File: src/rtl/div_issue_ctrl_if.sv
// div_issue_ctrl_if
//   Bundles the three handshakes around the division issue controller:
//     issue_*  : request from the pipeline (valid/ready, op, operands, tag)
//     div_*    : start/done exchange with the unsigned divider core
//     wb_*     : result towards writeback (valid/ack, data, tag)
//   Modports:
//     master : the controller (initiator of the divider transaction)
//     slave  : the environment (issuing pipeline, divider core, writeback)
interface div_issue_ctrl_if #(
    parameter int DIV_WIDTH = 32,
    parameter int ID_W      = 3
);
    localparam int CLZ_W = $clog2(DIV_WIDTH);

    logic                 issue_valid;
    logic                 issue_ready;
    logic [1:0]           issue_op;
    logic [DIV_WIDTH-1:0] issue_rs1;
    logic [DIV_WIDTH-1:0] issue_rs2;
    logic [ID_W-1:0]      issue_id;

    logic                 div_start;
    logic [DIV_WIDTH-1:0] div_dividend;
    logic [DIV_WIDTH-1:0] div_divisor;
    logic [CLZ_W-1:0]     div_dividend_clz;
    logic [CLZ_W-1:0]     div_divisor_clz;
    logic                 div_done;
    logic [DIV_WIDTH-1:0] div_quotient;
    logic [DIV_WIDTH-1:0] div_remainder;

    logic                 wb_valid;
    logic                 wb_ack;
    logic [DIV_WIDTH-1:0] wb_data;
    logic [ID_W-1:0]      wb_id;

    modport master (
        input  issue_valid, issue_op, issue_rs1, issue_rs2, issue_id,
        output issue_ready,
        output div_start, div_dividend, div_divisor, div_dividend_clz, div_divisor_clz,
        input  div_done, div_quotient, div_remainder,
        output wb_valid, wb_data, wb_id,
        input  wb_ack
    );

    modport slave (
        output issue_valid, issue_op, issue_rs1, issue_rs2, issue_id,
        input  issue_ready,
        input  div_start, div_dividend, div_divisor, div_dividend_clz, div_divisor_clz,
        output div_done, div_quotient, div_remainder,
        input  wb_valid, wb_data, wb_id,
        output wb_ack
    );
endinterface

File: src/rtl/div_issue_ctrl.sv
// div_issue_ctrl
//   Issue-side controller for RISC-V DIV/DIVU/REM/REMU on top of an unsigned
//   divider core. Takes a request, converts signed operands to magnitudes,
//   computes leading-zero counts, fires one start to the core, collects the
//   quotient/remainder, applies sign correction and divide-by-zero results,
//   and offers the result on a valid/ack writeback handshake.
//   Ports:
//     clk, rst : clock, synchronous active-high reset
//     bus      : div_issue_ctrl_if.master (issue_*, div_*, wb_* signals)
module div_issue_ctrl #(
    parameter int DIV_WIDTH = 32,
    parameter int ID_W      = 3
) (
    input  logic             clk,
    input  logic             rst,
    div_issue_ctrl_if.master bus
);
    localparam int CLZ_W = $clog2(DIV_WIDTH);

    typedef enum logic [2:0] {
        S_IDLE, S_PREP, S_START, S_WAIT, S_CAPTURE, S_RESULT
    } state_t;

    state_t               state;
    logic                 issue_ready_q;
    logic                 div_start_q;
    logic                 wb_valid_q;
    logic [DIV_WIDTH-1:0] wb_data_q;
    logic [ID_W-1:0]      wb_id_q;
    logic [DIV_WIDTH-1:0] dvd_mag_q;
    logic [DIV_WIDTH-1:0] dvs_mag_q;
    logic [CLZ_W-1:0]     dvd_clz_q;
    logic [CLZ_W-1:0]     dvs_clz_q;
    logic [DIV_WIDTH-1:0] rs1_q;
    logic [ID_W-1:0]      id_q;
    logic                 rem_sel_q;
    logic                 rs1_neg_q;
    logic                 rs2_neg_q;
    logic                 dvs_zero_q;

    logic                 issue_fire;
    logic                 issue_signed;
    logic [DIV_WIDTH-1:0] raw_quo;
    logic [DIV_WIDTH-1:0] raw_rem;
    logic [DIV_WIDTH-1:0] res_fixed;

    // Two's complement negation; the most negative value maps onto itself,
    // which read as unsigned is exactly its magnitude 2^(W-1).
    function automatic logic [DIV_WIDTH-1:0] negate(input logic [DIV_WIDTH-1:0] v);
        logic signed [DIV_WIDTH-1:0] s;
        s = $signed(v);
        return $unsigned(-s);
    endfunction

    function automatic logic [DIV_WIDTH-1:0] magnitude(input logic [DIV_WIDTH-1:0] v,
                                                       input logic               sgn);
        return (sgn && v[DIV_WIDTH-1]) ? negate(v) : v;
    endfunction

    // Leading-zero count; zero input saturates to DIV_WIDTH-1 so the result
    // always fits in CLZ_W bits.
    function automatic logic [CLZ_W-1:0] clz(input logic [DIV_WIDTH-1:0] v);
        logic [CLZ_W-1:0] n;
        logic             found;
        n     = CLZ_W'(DIV_WIDTH - 1);
        found = 1'b0;
        for (int i = DIV_WIDTH - 1; i >= 0; i--) begin
            if (!found && v[i]) begin
                n     = CLZ_W'(DIV_WIDTH - 1 - i);
                found = 1'b1;
            end
        end
        return n;
    endfunction

    // Quotient sign follows sign(rs1) ^ sign(rs2); remainder follows rs1.
    // Neg flags are only ever set for signed ops, so unsigned passes through.
    function automatic logic [DIV_WIDTH-1:0] sign_fix(input logic               rem_sel,
                                                      input logic               n1,
                                                      input logic               n2,
                                                      input logic [DIV_WIDTH-1:0] q,
                                                      input logic [DIV_WIDTH-1:0] r);
        logic [DIV_WIDTH-1:0] qf;
        logic [DIV_WIDTH-1:0] rf;
        qf = (n1 ^ n2) ? negate(q) : q;
        rf = n1 ? negate(r) : r;
        return rem_sel ? rf : qf;
    endfunction

    assign issue_fire   = bus.issue_valid && issue_ready_q;
    assign issue_signed = ~bus.issue_op[0];

    // Early termination in START means divisor > dividend: the core's
    // outputs are not meaningful yet, so the raw result is synthesised here.
    always_comb begin
        raw_quo = bus.div_quotient;
        raw_rem = bus.div_remainder;
        if (state == S_START) begin
            raw_quo = '0;
            raw_rem = dvd_mag_q;
        end
        res_fixed = sign_fix(rem_sel_q, rs1_neg_q, rs2_neg_q, raw_quo, raw_rem);
    end

    always_ff @(posedge clk) begin
        if (rst) begin
            state         <= S_IDLE;
            issue_ready_q <= 1'b1;
            div_start_q   <= 1'b0;
            wb_valid_q    <= 1'b0;
            wb_data_q     <= '0;
            wb_id_q       <= '0;
            dvd_mag_q     <= '0;
            dvs_mag_q     <= '0;
            dvd_clz_q     <= '0;
            dvs_clz_q     <= '0;
            rs1_q         <= '0;
            id_q          <= '0;
            rem_sel_q     <= 1'b0;
            rs1_neg_q     <= 1'b0;
            rs2_neg_q     <= 1'b0;
            dvs_zero_q    <= 1'b0;
        end else begin
            div_start_q <= 1'b0;
            case (state)
                S_IDLE: begin
                    if (issue_fire) begin
                        rem_sel_q     <= bus.issue_op[1];
                        id_q          <= bus.issue_id;
                        rs1_q         <= bus.issue_rs1;
                        rs1_neg_q     <= issue_signed && bus.issue_rs1[DIV_WIDTH-1];
                        rs2_neg_q     <= issue_signed && bus.issue_rs2[DIV_WIDTH-1];
                        dvs_zero_q    <= (bus.issue_rs2 == '0);
                        dvd_mag_q     <= magnitude(bus.issue_rs1, issue_signed);
                        dvs_mag_q     <= magnitude(bus.issue_rs2, issue_signed);
                        issue_ready_q <= 1'b0;
                        state         <= S_PREP;
                    end
                end
                S_PREP: begin
                    dvd_clz_q <= clz(dvd_mag_q);
                    dvs_clz_q <= clz(dvs_mag_q);
                    if (dvs_zero_q) begin
                        // x/0: quotient all ones, remainder is the original rs1
                        wb_data_q  <= rem_sel_q ? rs1_q : '1;
                        wb_id_q    <= id_q;
                        wb_valid_q <= 1'b1;
                        state      <= S_RESULT;
                    end else begin
                        div_start_q <= 1'b1;
                        state       <= S_START;
                    end
                end
                S_START: begin
                    if (bus.div_done) begin
                        wb_data_q  <= res_fixed;
                        wb_id_q    <= id_q;
                        wb_valid_q <= 1'b1;
                        state      <= S_RESULT;
                    end else begin
                        state <= S_WAIT;
                    end
                end
                S_WAIT: begin
                    if (bus.div_done) state <= S_CAPTURE;
                end
                S_CAPTURE: begin
                    wb_data_q  <= res_fixed;
                    wb_id_q    <= id_q;
                    wb_valid_q <= 1'b1;
                    state      <= S_RESULT;
                end
                S_RESULT: begin
                    if (bus.wb_ack) begin
                        wb_valid_q    <= 1'b0;
                        issue_ready_q <= 1'b1;
                        state         <= S_IDLE;
                    end
                end
                default: begin
                    state         <= S_IDLE;
                    issue_ready_q <= 1'b1;
                    wb_valid_q    <= 1'b0;
                end
            endcase
        end
    end

    assign bus.issue_ready      = issue_ready_q;
    assign bus.div_start        = div_start_q;
    assign bus.div_dividend     = dvd_mag_q;
    assign bus.div_divisor      = dvs_mag_q;
    assign bus.div_dividend_clz = dvd_clz_q;
    assign bus.div_divisor_clz  = dvs_clz_q;
    assign bus.wb_valid         = wb_valid_q;
    assign bus.wb_data          = wb_data_q;
    assign bus.wb_id            = wb_id_q;
endmodule
File: src/flat_wrapper.sv
// flat-port wrapper written by rule: the top's interface ports become plain ports
module div_issue_ctrl_flat 
#(
    parameter int DIV_WIDTH = 32,
    parameter int ID_W      = 3
)
  (clk, rst, bus_issue_valid, bus_issue_op, bus_issue_rs1, bus_issue_rs2, bus_issue_id, bus_issue_ready, bus_div_start, bus_div_dividend, bus_div_divisor, bus_div_dividend_clz, bus_div_divisor_clz, bus_div_done, bus_div_quotient, bus_div_remainder, bus_wb_valid, bus_wb_data, bus_wb_id, bus_wb_ack);
  div_issue_ctrl_if #(.DIV_WIDTH(DIV_WIDTH), .ID_W(ID_W)) bus_i ();
  input  logic clk;
  input  logic rst;
  input wire logic [$bits(bus_i.issue_valid)-1:0] bus_issue_valid;
  input wire logic [$bits(bus_i.issue_op)-1:0] bus_issue_op;
  input wire logic [$bits(bus_i.issue_rs1)-1:0] bus_issue_rs1;
  input wire logic [$bits(bus_i.issue_rs2)-1:0] bus_issue_rs2;
  input wire logic [$bits(bus_i.issue_id)-1:0] bus_issue_id;
  output wire logic [$bits(bus_i.issue_ready)-1:0] bus_issue_ready;
  output wire logic [$bits(bus_i.div_start)-1:0] bus_div_start;
  output wire logic [$bits(bus_i.div_dividend)-1:0] bus_div_dividend;
  output wire logic [$bits(bus_i.div_divisor)-1:0] bus_div_divisor;
  output wire logic [$bits(bus_i.div_dividend_clz)-1:0] bus_div_dividend_clz;
  output wire logic [$bits(bus_i.div_divisor_clz)-1:0] bus_div_divisor_clz;
  input wire logic [$bits(bus_i.div_done)-1:0] bus_div_done;
  input wire logic [$bits(bus_i.div_quotient)-1:0] bus_div_quotient;
  input wire logic [$bits(bus_i.div_remainder)-1:0] bus_div_remainder;
  output wire logic [$bits(bus_i.wb_valid)-1:0] bus_wb_valid;
  output wire logic [$bits(bus_i.wb_data)-1:0] bus_wb_data;
  output wire logic [$bits(bus_i.wb_id)-1:0] bus_wb_id;
  input wire logic [$bits(bus_i.wb_ack)-1:0] bus_wb_ack;
  assign bus_i.issue_valid = bus_issue_valid;
  assign bus_i.issue_op = bus_issue_op;
  assign bus_i.issue_rs1 = bus_issue_rs1;
  assign bus_i.issue_rs2 = bus_issue_rs2;
  assign bus_i.issue_id = bus_issue_id;
  assign bus_issue_ready = bus_i.issue_ready;
  assign bus_div_start = bus_i.div_start;
  assign bus_div_dividend = bus_i.div_dividend;
  assign bus_div_divisor = bus_i.div_divisor;
  assign bus_div_dividend_clz = bus_i.div_dividend_clz;
  assign bus_div_divisor_clz = bus_i.div_divisor_clz;
  assign bus_i.div_done = bus_div_done;
  assign bus_i.div_quotient = bus_div_quotient;
  assign bus_i.div_remainder = bus_div_remainder;
  assign bus_wb_valid = bus_i.wb_valid;
  assign bus_wb_data = bus_i.wb_data;
  assign bus_wb_id = bus_i.wb_id;
  assign bus_i.wb_ack = bus_wb_ack;
  div_issue_ctrl #(.DIV_WIDTH(DIV_WIDTH), .ID_W(ID_W)) u_core (.clk(clk), .rst(rst), .bus(bus_i));
endmodule
File: config.mk
export PLATFORM = asap7
export DESIGN_NAME = div_issue_ctrl_flat
export DESIGN_NICKNAME = d
export VERILOG_FILES = /design/src/rtl/div_issue_ctrl_if.sv /design/src/rtl/div_issue_ctrl.sv /design/src/flat_wrapper.sv
export SDC_FILE = /design/constraint.sdc
export NUM_CORES = 1
export LEC_CHECK = 0
export ABC_CLOCK_PERIOD_IN_PS = 620
export BUFFER_PORTS_ARGS = -buffer_cell BUFx2_ASAP7_75t_R
export CAP_MARGIN = 20
export CORE_MARGIN = 1.5
export CORE_UTILIZATION = 40
export CORNER = BC
export CTS_CLUSTER_DIAMETER = 8
export DETAILED_ROUTE_END_ITERATION = 12
export PLACE_DENSITY_LB_ADDON = 0.2
export REMOVE_ABC_BUFFERS = 1
export SETUP_SLACK_MARGIN = 30.0
export SYNTH_ARGS = -nofsm -noshare
export SYNTH_HDL_FRONTEND = slang
export SYNTH_SLANG_ARGS = --single-unit
File: constraint.sdc
# times in ps, capacitances in fF
create_clock -name clk -period 620 [get_ports clk]
set_input_delay 124 -clock clk [delete_from_list [all_inputs] [get_ports clk]]
set_output_delay 124 -clock clk [all_outputs]
set_load 2 [all_outputs]
==> results of run 1 <==
[routing by layer]
metal | wire length, µm | part of all wire (%) | global-route usage, % | vias to the layer above
M1 | - | - | - | 5527
M2 | 2050 | 39 | 25.4 | 8045
M3 | 2440 | 46 | 21.3 | 1086
M4 | 593 | 11 | 4.08 | 174
M5 | 202 | 3.8 | 2.97 | 2
M6 | 4 | 0.076 | 0 | 0
M7 | 0 | 0 | 0 | -
[cell usage in the layout, fill, tap and decap left out, drive strengths merged, types with 2 or more instances in the layout]
| cell | count |
|---|---|
| INV | 154 |
| OA33 | 3 |
| AND2 | 51 |
| AO32 | 15 |
| OR4 | 22 |
| OR5 | 12 |
| OA22 | 2 |
| OAI22 | 9 |
| NAND2 | 112 |
| AO221 | 8 |
| AOI221 | 2 |
| XNOR2 | 69 |
| AO31 | 4 |
| BUF | 292 |
| AND4 | 30 |
| OR3 | 72 |
| AOI211 | 5 |
| AND5 | 13 |
| XOR2 | 31 |
| OA31 | 2 |
| OAI21 | 25 |
| AOI21 | 47 |
| DFFHQN | 153 |
| NOR2 | 31 |
| AO22 | 3 |
| AND3 | 75 |
| AO21 | 176 |
| OA21 | 75 |
| OR2 | 22 |
| OA211 | 125 |
| OA221 | 3 |
[state kept, by name, summed over array words and instances, names as in the netlist, 3 cells and up]
signal and flops:
u_core.bus.wb_data 32, u_core.bus.div_divisor_clz 5, u_core.rs1_q 32, u_core.bus.div_divisor 32, u_core.bus.wb_id 3, u_core.bus.div_dividend_clz 5
u_core.id_q 3, u_core.bus.div_dividend 31, u_core.state 3
[worst max-delay path, delay by kind of cell (launching register included)]
family | cells | cell delay [ps]
DFF | 1 | 104
buffers and inverters | 1 | 28
AOI/OAI and AO/OA | 3 | 69
xor gates and xnor gates | 1 | 29
and+or+nand+nor | 3 | 183
[final cells by class]
type,count,area (µm²)
clock buffers,30,6.18
clock inverters,1,0.0729
fillers,2317,230
inverters,153,6.71
multi-input cells,1047,112
flip-flops and latches,153,44.6
well taps,152,4.43
repair buffers,262,19.3
[power by group]
group	total, W	switching, W	internal, W
sequential	0.000802	0.000145	0.000656
combinational	0.00193	0.000969	0.000964
clock	0.000430	0.000152	0.000278
[logic make-up after synthesis]
logic type	Yosys count
flip-flops	153
buffers and inverters	258
AO/OA/AOI/OAI	506
AND/OR/NAND/NOR	441
XOR/XNOR	100
[through the flow]
step | power [W] | utilization [%] | setup WS (ps)
2_1_floorplan | 0.00239 | - | 32.4
3_3_place_gp | 0.00273 | 44.1 | 187
3_5_place_dp | 0.00274 | 44.1 | 187
4_1_cts | 0.00316 | 45.6 | 192
5_1_grt | 0.00327 | 45.6 | 175
6_report | 0.00317 | 45.6 | 187
[worst min-delay path by stage]
stage	start	endpoint	cells past startpoint
5_1_grt	u_core.bus.wb_data[7]	u_core.bus.wb_data[7]	1
4_1_cts	u_core.bus.wb_data[21]	u_core.bus.wb_data[21]	1
6_report	u_core.bus.wb_data[21]	u_core.bus.wb_data[21]	1
3_5_place_dp	u_core.bus.wb_data[21]	u_core.bus.wb_data[21]	1
3_3_place_gp	u_core.bus.wb_data[7]	u_core.bus.wb_data[7]	1
2_1_floorplan	u_core.bus.wb_data[19]	u_core.bus.wb_data[19]	1
==> impl_metrics.tcl, run 1 <==
set metrics [dict create \
    reg2regPathDepth 8 \
    drive_above_1_share_pct 41.9 \
    wire_per_inst_um 2.94 \
    cts-htree-levels 4 \
    synth-xor-area-share_pct 9.43 \
    endpoint "u_core.bus.wb_data[26]" \
    synth-simple-area-share_pct 23.7 \
    placed_cell_area_um2 187 \
    synth_comb_area_leader "compound AO/OA/AOI/OAI gates" \
    die_y_um 23.6 \
    finalHoldViolations 0 \
    crit_type "reg -> reg" \
    cp-end-kind "register" \
    synth_area_um2 171 \
    grt_usage_pct 11.0 \
    grt_start_max_net_pins 69 \
    synthMostInstantiatedCell "AO21x1" \
    port_buffers 249 \
    slew_headroom_pct 35.5 \
    yosys_warnings 1 \
    drtPass1Iterations 4 \
    cts_hold_buf 0 \
    synth_top_area_share_pct 26.2 \
    grt_pass1_vias 12900 \
    run_status "complete, no violations" \
    post-synth-top-area-cell "DFFHQNx1" \
    io_pins 250 \
    die_w_um 23.6 \
    max_stage_delay_ps 104 \
    cts_made_buffers 17 \
    startpoint_type "register" \
    r2r_slack_ps 187 \
    drv_slew 0 \
    start_util_pct 40.3 \
    num-nets-final 1772 \
    period_minus_slack_ps 433 \
    power.density_nw_per_um2 16400 \
    synth-compound-area-share_pct 32.3 \
    path_clk_slew_ps 13 \
    core_um2 423 \
    rsz0062_at_grt "no" \
    synth_area_leaders "DFFHQNx1 (26%), AO21x1 (9.0%), OA211x2 (8.6%), XNOR2x2 (6.2%), NAND2x1 (5.7%)" \
    r2r-end "u_core.bus.wb_data[26]" \
    ctsRootBufferMaster "BUFx4" \
    critPathMostFrequentCell "AND3x1" \
    fin_tns_setup_ps 0 \
    rows 76 \
    fin_skew_ps 4.76 \
    syn_inst 1458 \
    synthArstFlopShare_pct 0 \
    synthAdderAreaFrac_pct 0 \
    synth.distinct_cells 40 \
    hpwl_mm 4.00 \
    diodes 0 \
    cp.arrival_ps 488 \
    drc_errors 0 \
    r2r_start "u_core.state[1]" \
    fin_area_um2 193 \
    clockBufferDepth 2 \
    antenna_left 0 \
    cts_tree "done" \
    clock_latency_ps 65 \
    wl_mm 5.29 \
    timing.hold.ws_ps 35.5 \
    crit_start "u_core.state[1]" \
    grt_pass1_wl_mm 7.69 \
    critPathSlowestCell "DFFHQNx1" \
    yosysSeqAreaShare_pct 26.2 \
    worstPathMaxFanout 32 \
    ir_drop_v 0.00479 \
    dp.cells 1767 \
    ys_ff_latch 153 \
    tightest_slew_ps 206 \
    clock_sinks 153 \
    synth_ff_type "DFFHQNx1" \
    hold_path_class "reg -> reg" \
    drt_iter0_drc 301 \
    vias 14800 \
    fin_crit_sh_pct 69.8 \
    p_leak_nw 128 \
    required_ps 675 \
    cts_resized 0 \
    synth_commonest_cells "AO21x1 (176), DFFHQNx1 (153), INVx1 (153), OA211x2 (125), NAND2x1 (112)" \
    stdcell_count 1798 \
    avgSynthCellArea_um2 0.117 \
    area_delta_synth_final_pct 13.1 \
    cts_setup_buffers 0 \
    setup_viol 0 \
    design.die.area_um2 559 \
    overflow 0 \
    place_congestion 0.603 \
    vias_per_cell 8.25 \
    maxCapViolCount 0 \
    crit_chain "INVx1 -> AND3x1 -> OA21x2 -> AND4x1 -> AND3x1 -> XNOR2x2 -> OA211x2 -> OAI21x1" \
    fmax_ghz 2.31 \
]
No activity file was read; power rests on OpenSTA's default activity.
==> run 2: changes to the inputs <==
--- a/config.mk
+++ b/config.mk
@@ -5,7 +5,8 @@
 export SDC_FILE = /design/constraint.sdc
 export NUM_CORES = 1
 export LEC_CHECK = 0
-export ABC_CLOCK_PERIOD_IN_PS = 620
+export ABC_AREA = 1
+export ABC_CLOCK_PERIOD_IN_PS = 370
 export BUFFER_PORTS_ARGS = -buffer_cell BUFx2_ASAP7_75t_R
 export CAP_MARGIN = 20
 export CORE_MARGIN = 1.5
==> constraint.sdc (replaced) <==
# times in ps, capacitances in fF
create_clock -name clk -period 370 [get_ports clk]
set_input_delay 74 -clock clk [delete_from_list [all_inputs] [get_ports clk]]
set_output_delay 74 -clock clk [all_outputs]
set_load 2 [all_outputs]
==> run 2 against run 1 <==
Sequential power grew 37%. Worst hold slack lost 8.1 ps. Cell count grew 9.4%. Clock power grew 49%. Clock skew shrank 0.79 ps. Sequential share of layout area shrank 1.0 points. Via count shrank 2.3%. Register-to-register slack lost 150 ps.
==> impl_metrics.tcl, run 2 <==
set metrics [dict create \
    run_status "complete, no violations" \
    startpoint_type "register" \
    synthArstFlopShare_pct 0 \
    crit_type "reg -> reg" \
    drv_slew 0 \
    synth-xor-area-share_pct 6.57 \
    vias 14500 \
    maxCapViolCount 0 \
    clock_sinks 153 \
    min-delay-start "bus_issue_op[1]" \
    yosys_warnings 1 \
    stdcell_count 1967 \
    hold_path_class "in -> reg" \
    avgSynthCellArea_um2 0.112 \
    synth_top_area_share_pct 25.6 \
    clock_latency_ps 65 \
    tightest_slew_ps 141 \
    io_pins 250 \
    wire_per_inst_um 2.60 \
    wl_mm 5.12 \
    fmax_ghz 3.02 \
    drc_errors 0 \
    synth_ff_type "DFFHQNx1" \
    cts-htree-levels 4 \
    die_w_um 23.9 \
    rows 76 \
    cts_tree "done" \
    synth-compound-area-share_pct 31.4 \
    vias_per_cell 7.37 \
    drtPass1Iterations 4 \
    place_congestion 0.603 \
    worstPathMaxFanout 30 \
    finalHoldViolations 0 \
    port_buffers 249 \
    grt_pass1_wl_mm 7.46 \
    final_common_cell "INVx1" \
    drt_iter0_drc 270 \
    reg2regPathDepth 15 \
    synthAdderAreaFrac_pct 0 \
    diodes 0 \
    start_util_pct 40.7 \
    dp.cells 1905 \
    cp-end-kind "register" \
    core_um2 428 \
    synth_area_um2 174 \
    design.die.area_um2 569 \
    ir_drop_v 0.00754 \
    synth.distinct_cells 46 \
    required_ps 420 \
    hpwl_mm 3.94 \
    cp.arrival_ps 382 \
    ctsRootBufferMaster "BUFx4" \
    fillers 2324 \
    die_y_um 23.9 \
    num-nets-final 1941 \
    cts_hold_buf 0 \
    grt_pass1_vias 13100 \
    post-synth-top-area-cell "DFFHQNx1" \
    r2r_slack_ps 38 \
    drive_above_1_share_pct 40.8 \
    power.density_nw_per_um2 23100 \
    period_minus_slack_ps 332 \
    rsz0062_at_grt "no" \
    finalPower_w 0.00467 \
    ys_ff_latch 153 \
    r2r_start "u_core.state[2]" \
    path_clk_slew_ps 13 \
    fin_skew_ps 3.98 \
    syn_inst 1554 \
    min_delay_path_depth 2 \
    clockBufferDepth 2 \
    setup_viol 0 \
    grt_start_max_net_pins 58 \
    fin_crit_sh_pct 89.6 \
    layout_common_cells "INVx1 (259), BUFx2 (252), OA21x2 (167)" \
    synth_commonest_cells "INVx1 (261), OA21x2 (167), DFFHQNx1 (153), AO21x1 (133), NAND2x1 (126)" \
    min_to "u_core.rem_sel_q" \
    synth_area_leaders "DFFHQNx1 (26%), OA21x2 (9.8%), AO21x1 (6.7%), INVx1 (6.6%), NAND2x1 (6.3%)" \
    p_leak_nw 133 \
    cts_made_buffers 17 \
    slew_headroom_pct 55.9 \
    area_delta_synth_final_pct 16.0 \
    grt_usage_pct 10.6 \
    yosysSeqAreaShare_pct 25.6 \
    synth-simple-area-share_pct 25.6 \
    r2r-end "u_core.bus.wb_data[31]" \
    synth_comb_area_leader "compound AO/OA/AOI/OAI gates" \
    antenna_left 0 \
    synthMostInstantiatedCell "INVx1" \
    overflow 0 \
]
==> run 2: cell types whose count changed in the layout (fill, tap and decap cells not counted), moves of 47 or more <==
cell	change
OA211x2	-81
XNOR2x2	-47
OR3x1	-57
NOR2x1	+70
OA21x2	+92
INVx1	+107
==> run 2: worst max-delay path: stages, from the launching register on <==
cell	delay (ps)
DFFHQNx1	40
AND2x2	21
NAND2x2	16
BUFx3	19
BUFx6f	16
NAND2x2	19
OAI21x1	17
NOR2x1	16
AND3x1	23
AND3x1	23
AND5x1	29
AO21x1	19
OAI21x1	9
NOR2x1	13
OAI21x1	8
AOI21x1	9
==> run 2: report_power, final <==
part | switching (W) | internal [W] | total, W
Sequential | 0.000115 | 0.000985 | 0.00110
Combinational | 0.00157 | 0.00136 | 0.00293
Clock | 0.000255 | 0.000386 | 0.000642
==> run 2: how the worst max path moves through the flow <==
stage / startpoint / slack (ps) / end
finish: u_core.state[2] / 38 / u_core.bus.wb_data[31]
floorplan: u_core.state[1] / -235 / u_core.bus.wb_data[2]
global route: u_core.state[0] / 30 / u_core.bus.wb_data[17]
detailed placement: u_core.state[2] / 19 / u_core.bus.wb_data[29]
global placement: u_core.state[2] / 26 / u_core.bus.wb_data[29]
CTS: u_core.state[1] / 30 / u_core.bus.wb_data[23]
==> run 2: cell families after synthesis <==
| family | count (synthesis) |
|---|---|
| and+or+nand+nor | 464 |
| AOI/OAI and AO/OA | 515 |
| buffers and inverters | 351 |
| xor gates and xnor gates | 71 |
| DFF | 153 |
==> run 2: final cells by class <==
cell class / instances / area (µm²) / area share, %
timing repair buffer: 314 / 24.5 / 12.1
multi-input combinational: 1050 / 111 / 55.0
sequential: 153 / 44.6 / 22.1
inverter: 267 / 11.9 / 5.91
clock buffer: 28 / 5.19 / 2.57
tap: 152 / 4.43 / 2.19
clock inverter: 3 / 0.248 / 0.123
==> run 2: stage by stage <==
stage,setup TNS (ps),setup slack [ps],hold WS (ps),cell area [µm²],utilization (%)
after floorplan,-19241,-235,35.0,167,-
after global placement,0,25.8,35.9,193,45.2
after detailed placement,0,18.7,36.1,193,45.2
after CTS,0,30.3,23.1,200,46.7
after global routing,0,29.7,23.5,202,47.2
final,0,38.3,27.4,202,47.2
==> run 2: repair_timing <==
action,CTS,global route
setup buffers,6,24
setup endpoints to repair,15,17
gates cloned,1,0
resized for setup,1,7
pin swaps,4,14
==> run 2: per-layer routing <==
layer | wire [µm] | track usage (%)
M2 | 1950 | 23.6
M3 | 2370 | 20.9
M4 | 567 | 4.07
M5 | 224 | 3.21
M6 | 0 | 0
M7 | 0 | 0
==> run 3: changes to the inputs <==
--- a/config.mk
+++ b/config.mk
@@ -6,7 +6,7 @@
 export NUM_CORES = 1
 export LEC_CHECK = 0
 export ABC_AREA = 1
-export ABC_CLOCK_PERIOD_IN_PS = 370
+export ABC_CLOCK_PERIOD_IN_PS = 360
 export BUFFER_PORTS_ARGS = -buffer_cell BUFx2_ASAP7_75t_R
 export CAP_MARGIN = 20
 export CORE_MARGIN = 1.5
==> constraint.sdc (replaced) <==
# times in ps, capacitances in fF
create_clock -name clk -period 360 [get_ports clk]
set_input_delay 72 -clock clk [delete_from_list [all_inputs] [get_ports clk]]
set_output_delay 72 -clock clk [all_outputs]
set_load 2 [all_outputs]
==> run 3 against run 2 <==
Clock skew is 0.68 ps higher. First-iteration DRC count rose by 24%. Maximum frequency increased by 2.9%. Cell area is 0.25% higher. Die area unchanged. Count of clock-buffer cells in the layout shrank 3. Critical path type unchanged. Non-clock buffer count fell by 2. Worst hold slack worse by 2.8 ps. Via count up 0.24%.
==> impl_metrics.tcl, run 3 (synthesis gave the netlist of run 2 again) <==
set metrics [dict create \
    run_status "complete, no violations" \
    vias_per_cell 7.39 \
    core_um2 428 \
    drive_above_1_share_pct 41.0 \
    drt_iter0_drc 334 \
    worstPathMaxFanout 42 \
    path_clk_slew_ps 14 \
    drtPass1Iterations 4 \
    final_common_cell "INVx1" \
    maxCapViolCount 0 \
    grt_pass1_vias 13100 \
    clockBufferDepth 2 \
    tightest_slew_ps 261 \
    drc_errors 0 \
    fin_skew_ps 4.66 \
    setup_viol 0 \
    clock_latency_ps 65 \
    cp-end-kind "register" \
    crit_chain "INVx8 -> NAND2x2 -> BUFx12f -> NAND2x1 -> OA21x2 -> AND2x4 -> AND3x2 -> AND2x2 -> NAND3x2 -> OAI21x1 -> AND2x4 -> AOI21x1 -> OAI21x1 -> NAND2x1 -> AOI21x1" \
    reg2regPathDepth 15 \
    dp_slack_ps 7.48 \
    fin_area_um2 202 \
    hpwl_mm 3.88 \
    ir_drop_v 0.00680 \
    fmax_ghz 3.10 \
    antenna_left 0 \
    fillers 2383 \
    dp.cells 1907 \
    grt_usage_pct 10.5 \
    power.density_nw_per_um2 23900 \
    hold_path_class "in -> reg" \
    cts_made_buffers 17 \
    clock_sinks 153 \
    wl_mm 5.08 \
    diodes 0 \
    start_util_pct 40.7 \
    finalHoldViolations 0 \
    layout_common_cells "INVx1 (259), BUFx2 (251), OA21x2 (167)" \
    slew_headroom_pct 18.4 \
    critPathSlowestCell "DFFHQNx2" \
    grt_pass1_wl_mm 7.42 \
    crit_type "reg -> reg" \
    grt_start_max_net_pins 98 \
    stdcell_count 1967 \
    io_pins 250 \
    r2r_slack_ps 38 \
    finalWorstSetupSlack_ps 37.7 \
    required_ps 410 \
    port_buffers 249 \
    num-nets-final 1940 \
    max_stage_delay_ps 53 \
    rsz0062_at_grt "yes" \
    place_congestion 0.607 \
    area_delta_synth_final_pct 16.3 \
    rows 76 \
    startpoint_type "register" \
    drv_slew 0 \
    cts-htree-levels 4 \
    wire_per_inst_um 2.58 \
    p_leak_nw 134 \
    cts_tree "done" \
    ctsRootBufferMaster "BUFx4" \
    finalPower_w 0.00485 \
    period_minus_slack_ps 322 \
    placed_cell_area_um2 193 \
    fin_crit_sh_pct 89.5 \
    die_w_um 23.9 \
    vias 14500 \
    design.die.area_um2 569 \
    cp.arrival_ps 373 \
    min_delay_path_depth 2 \
    cts_hold_buf 0 \
    overflow 0 \
    die_y_um 23.9 \
]
run 3: changes by cell type in the layout (fill, tap and decap cells not counted), sizes merged:
cell / delta
INV: +4
BUF: -5
NAND2: +1
run 3: worst max-delay path: cells and delay by family, from the launching register on:
family	cells	cell delay, ps
buf+inv	2	33
compound gates	5	77
simple gates	8	134
flops	1	53
run 3: metal layers:
metal,wire length (µm),vias to the layer above,global-route usage [%]
M5,196,0,2.74
M3,2360,919,20.8
M6,0,0,0
M4,595,163,3.92
M7,0,-,0
M1,-,5607,-
M2,1920,7840,23.7
run 3: area by class of cell:
class | count | area, µm² | share of cell area, %
inverters | 267 | 12.0 | 5.91
repair buffers | 312 | 24.2 | 11.9
clock buffers | 25 | 5.37 | 2.65
clock inverters | 7 | 0.539 | 0.266
well taps | 152 | 4.43 | 2.19
flip-flops and latches | 153 | 44.6 | 22.0
multi-input cells | 1051 | 111 | 55.0
run 3: final timing paths:
path / startpoint / to
worst max-delay path: u_core.state[1] / u_core.bus.wb_data[27]
worst min-delay path: bus_issue_op[1] / u_core.rem_sel_q
worst max register to register: u_core.state[1] / u_core.bus.wb_data[27]
worst min register to register: u_core.rs1_q[1] / u_core.rs1_q[1]
run 3: where the power goes:
group	leakage, nW	switching [W]	internal [W]
Combinational	103	0.00161	0.00140
Clock	5.54	0.000276	0.000431
Sequential	24.9	0.000118	0.00101
run 3: through the flow:
stage               hold slack, ps  utilization [%]  TNS, ps
detailed placement            36.5             45.2        0
CTS                           21.0             47.0        0
floorplan                     35.0                -   -20341
global route                  20.8             47.3        0
finish                        24.6             47.3        0
global placement              36.1             45.2        0
run 3: timing repair:
action	CTS	global route
setup buffers	18	8
pin swaps	15	8
endpoints found under the setup margin	21	16
cloned	0	2
resized for setup	11	7
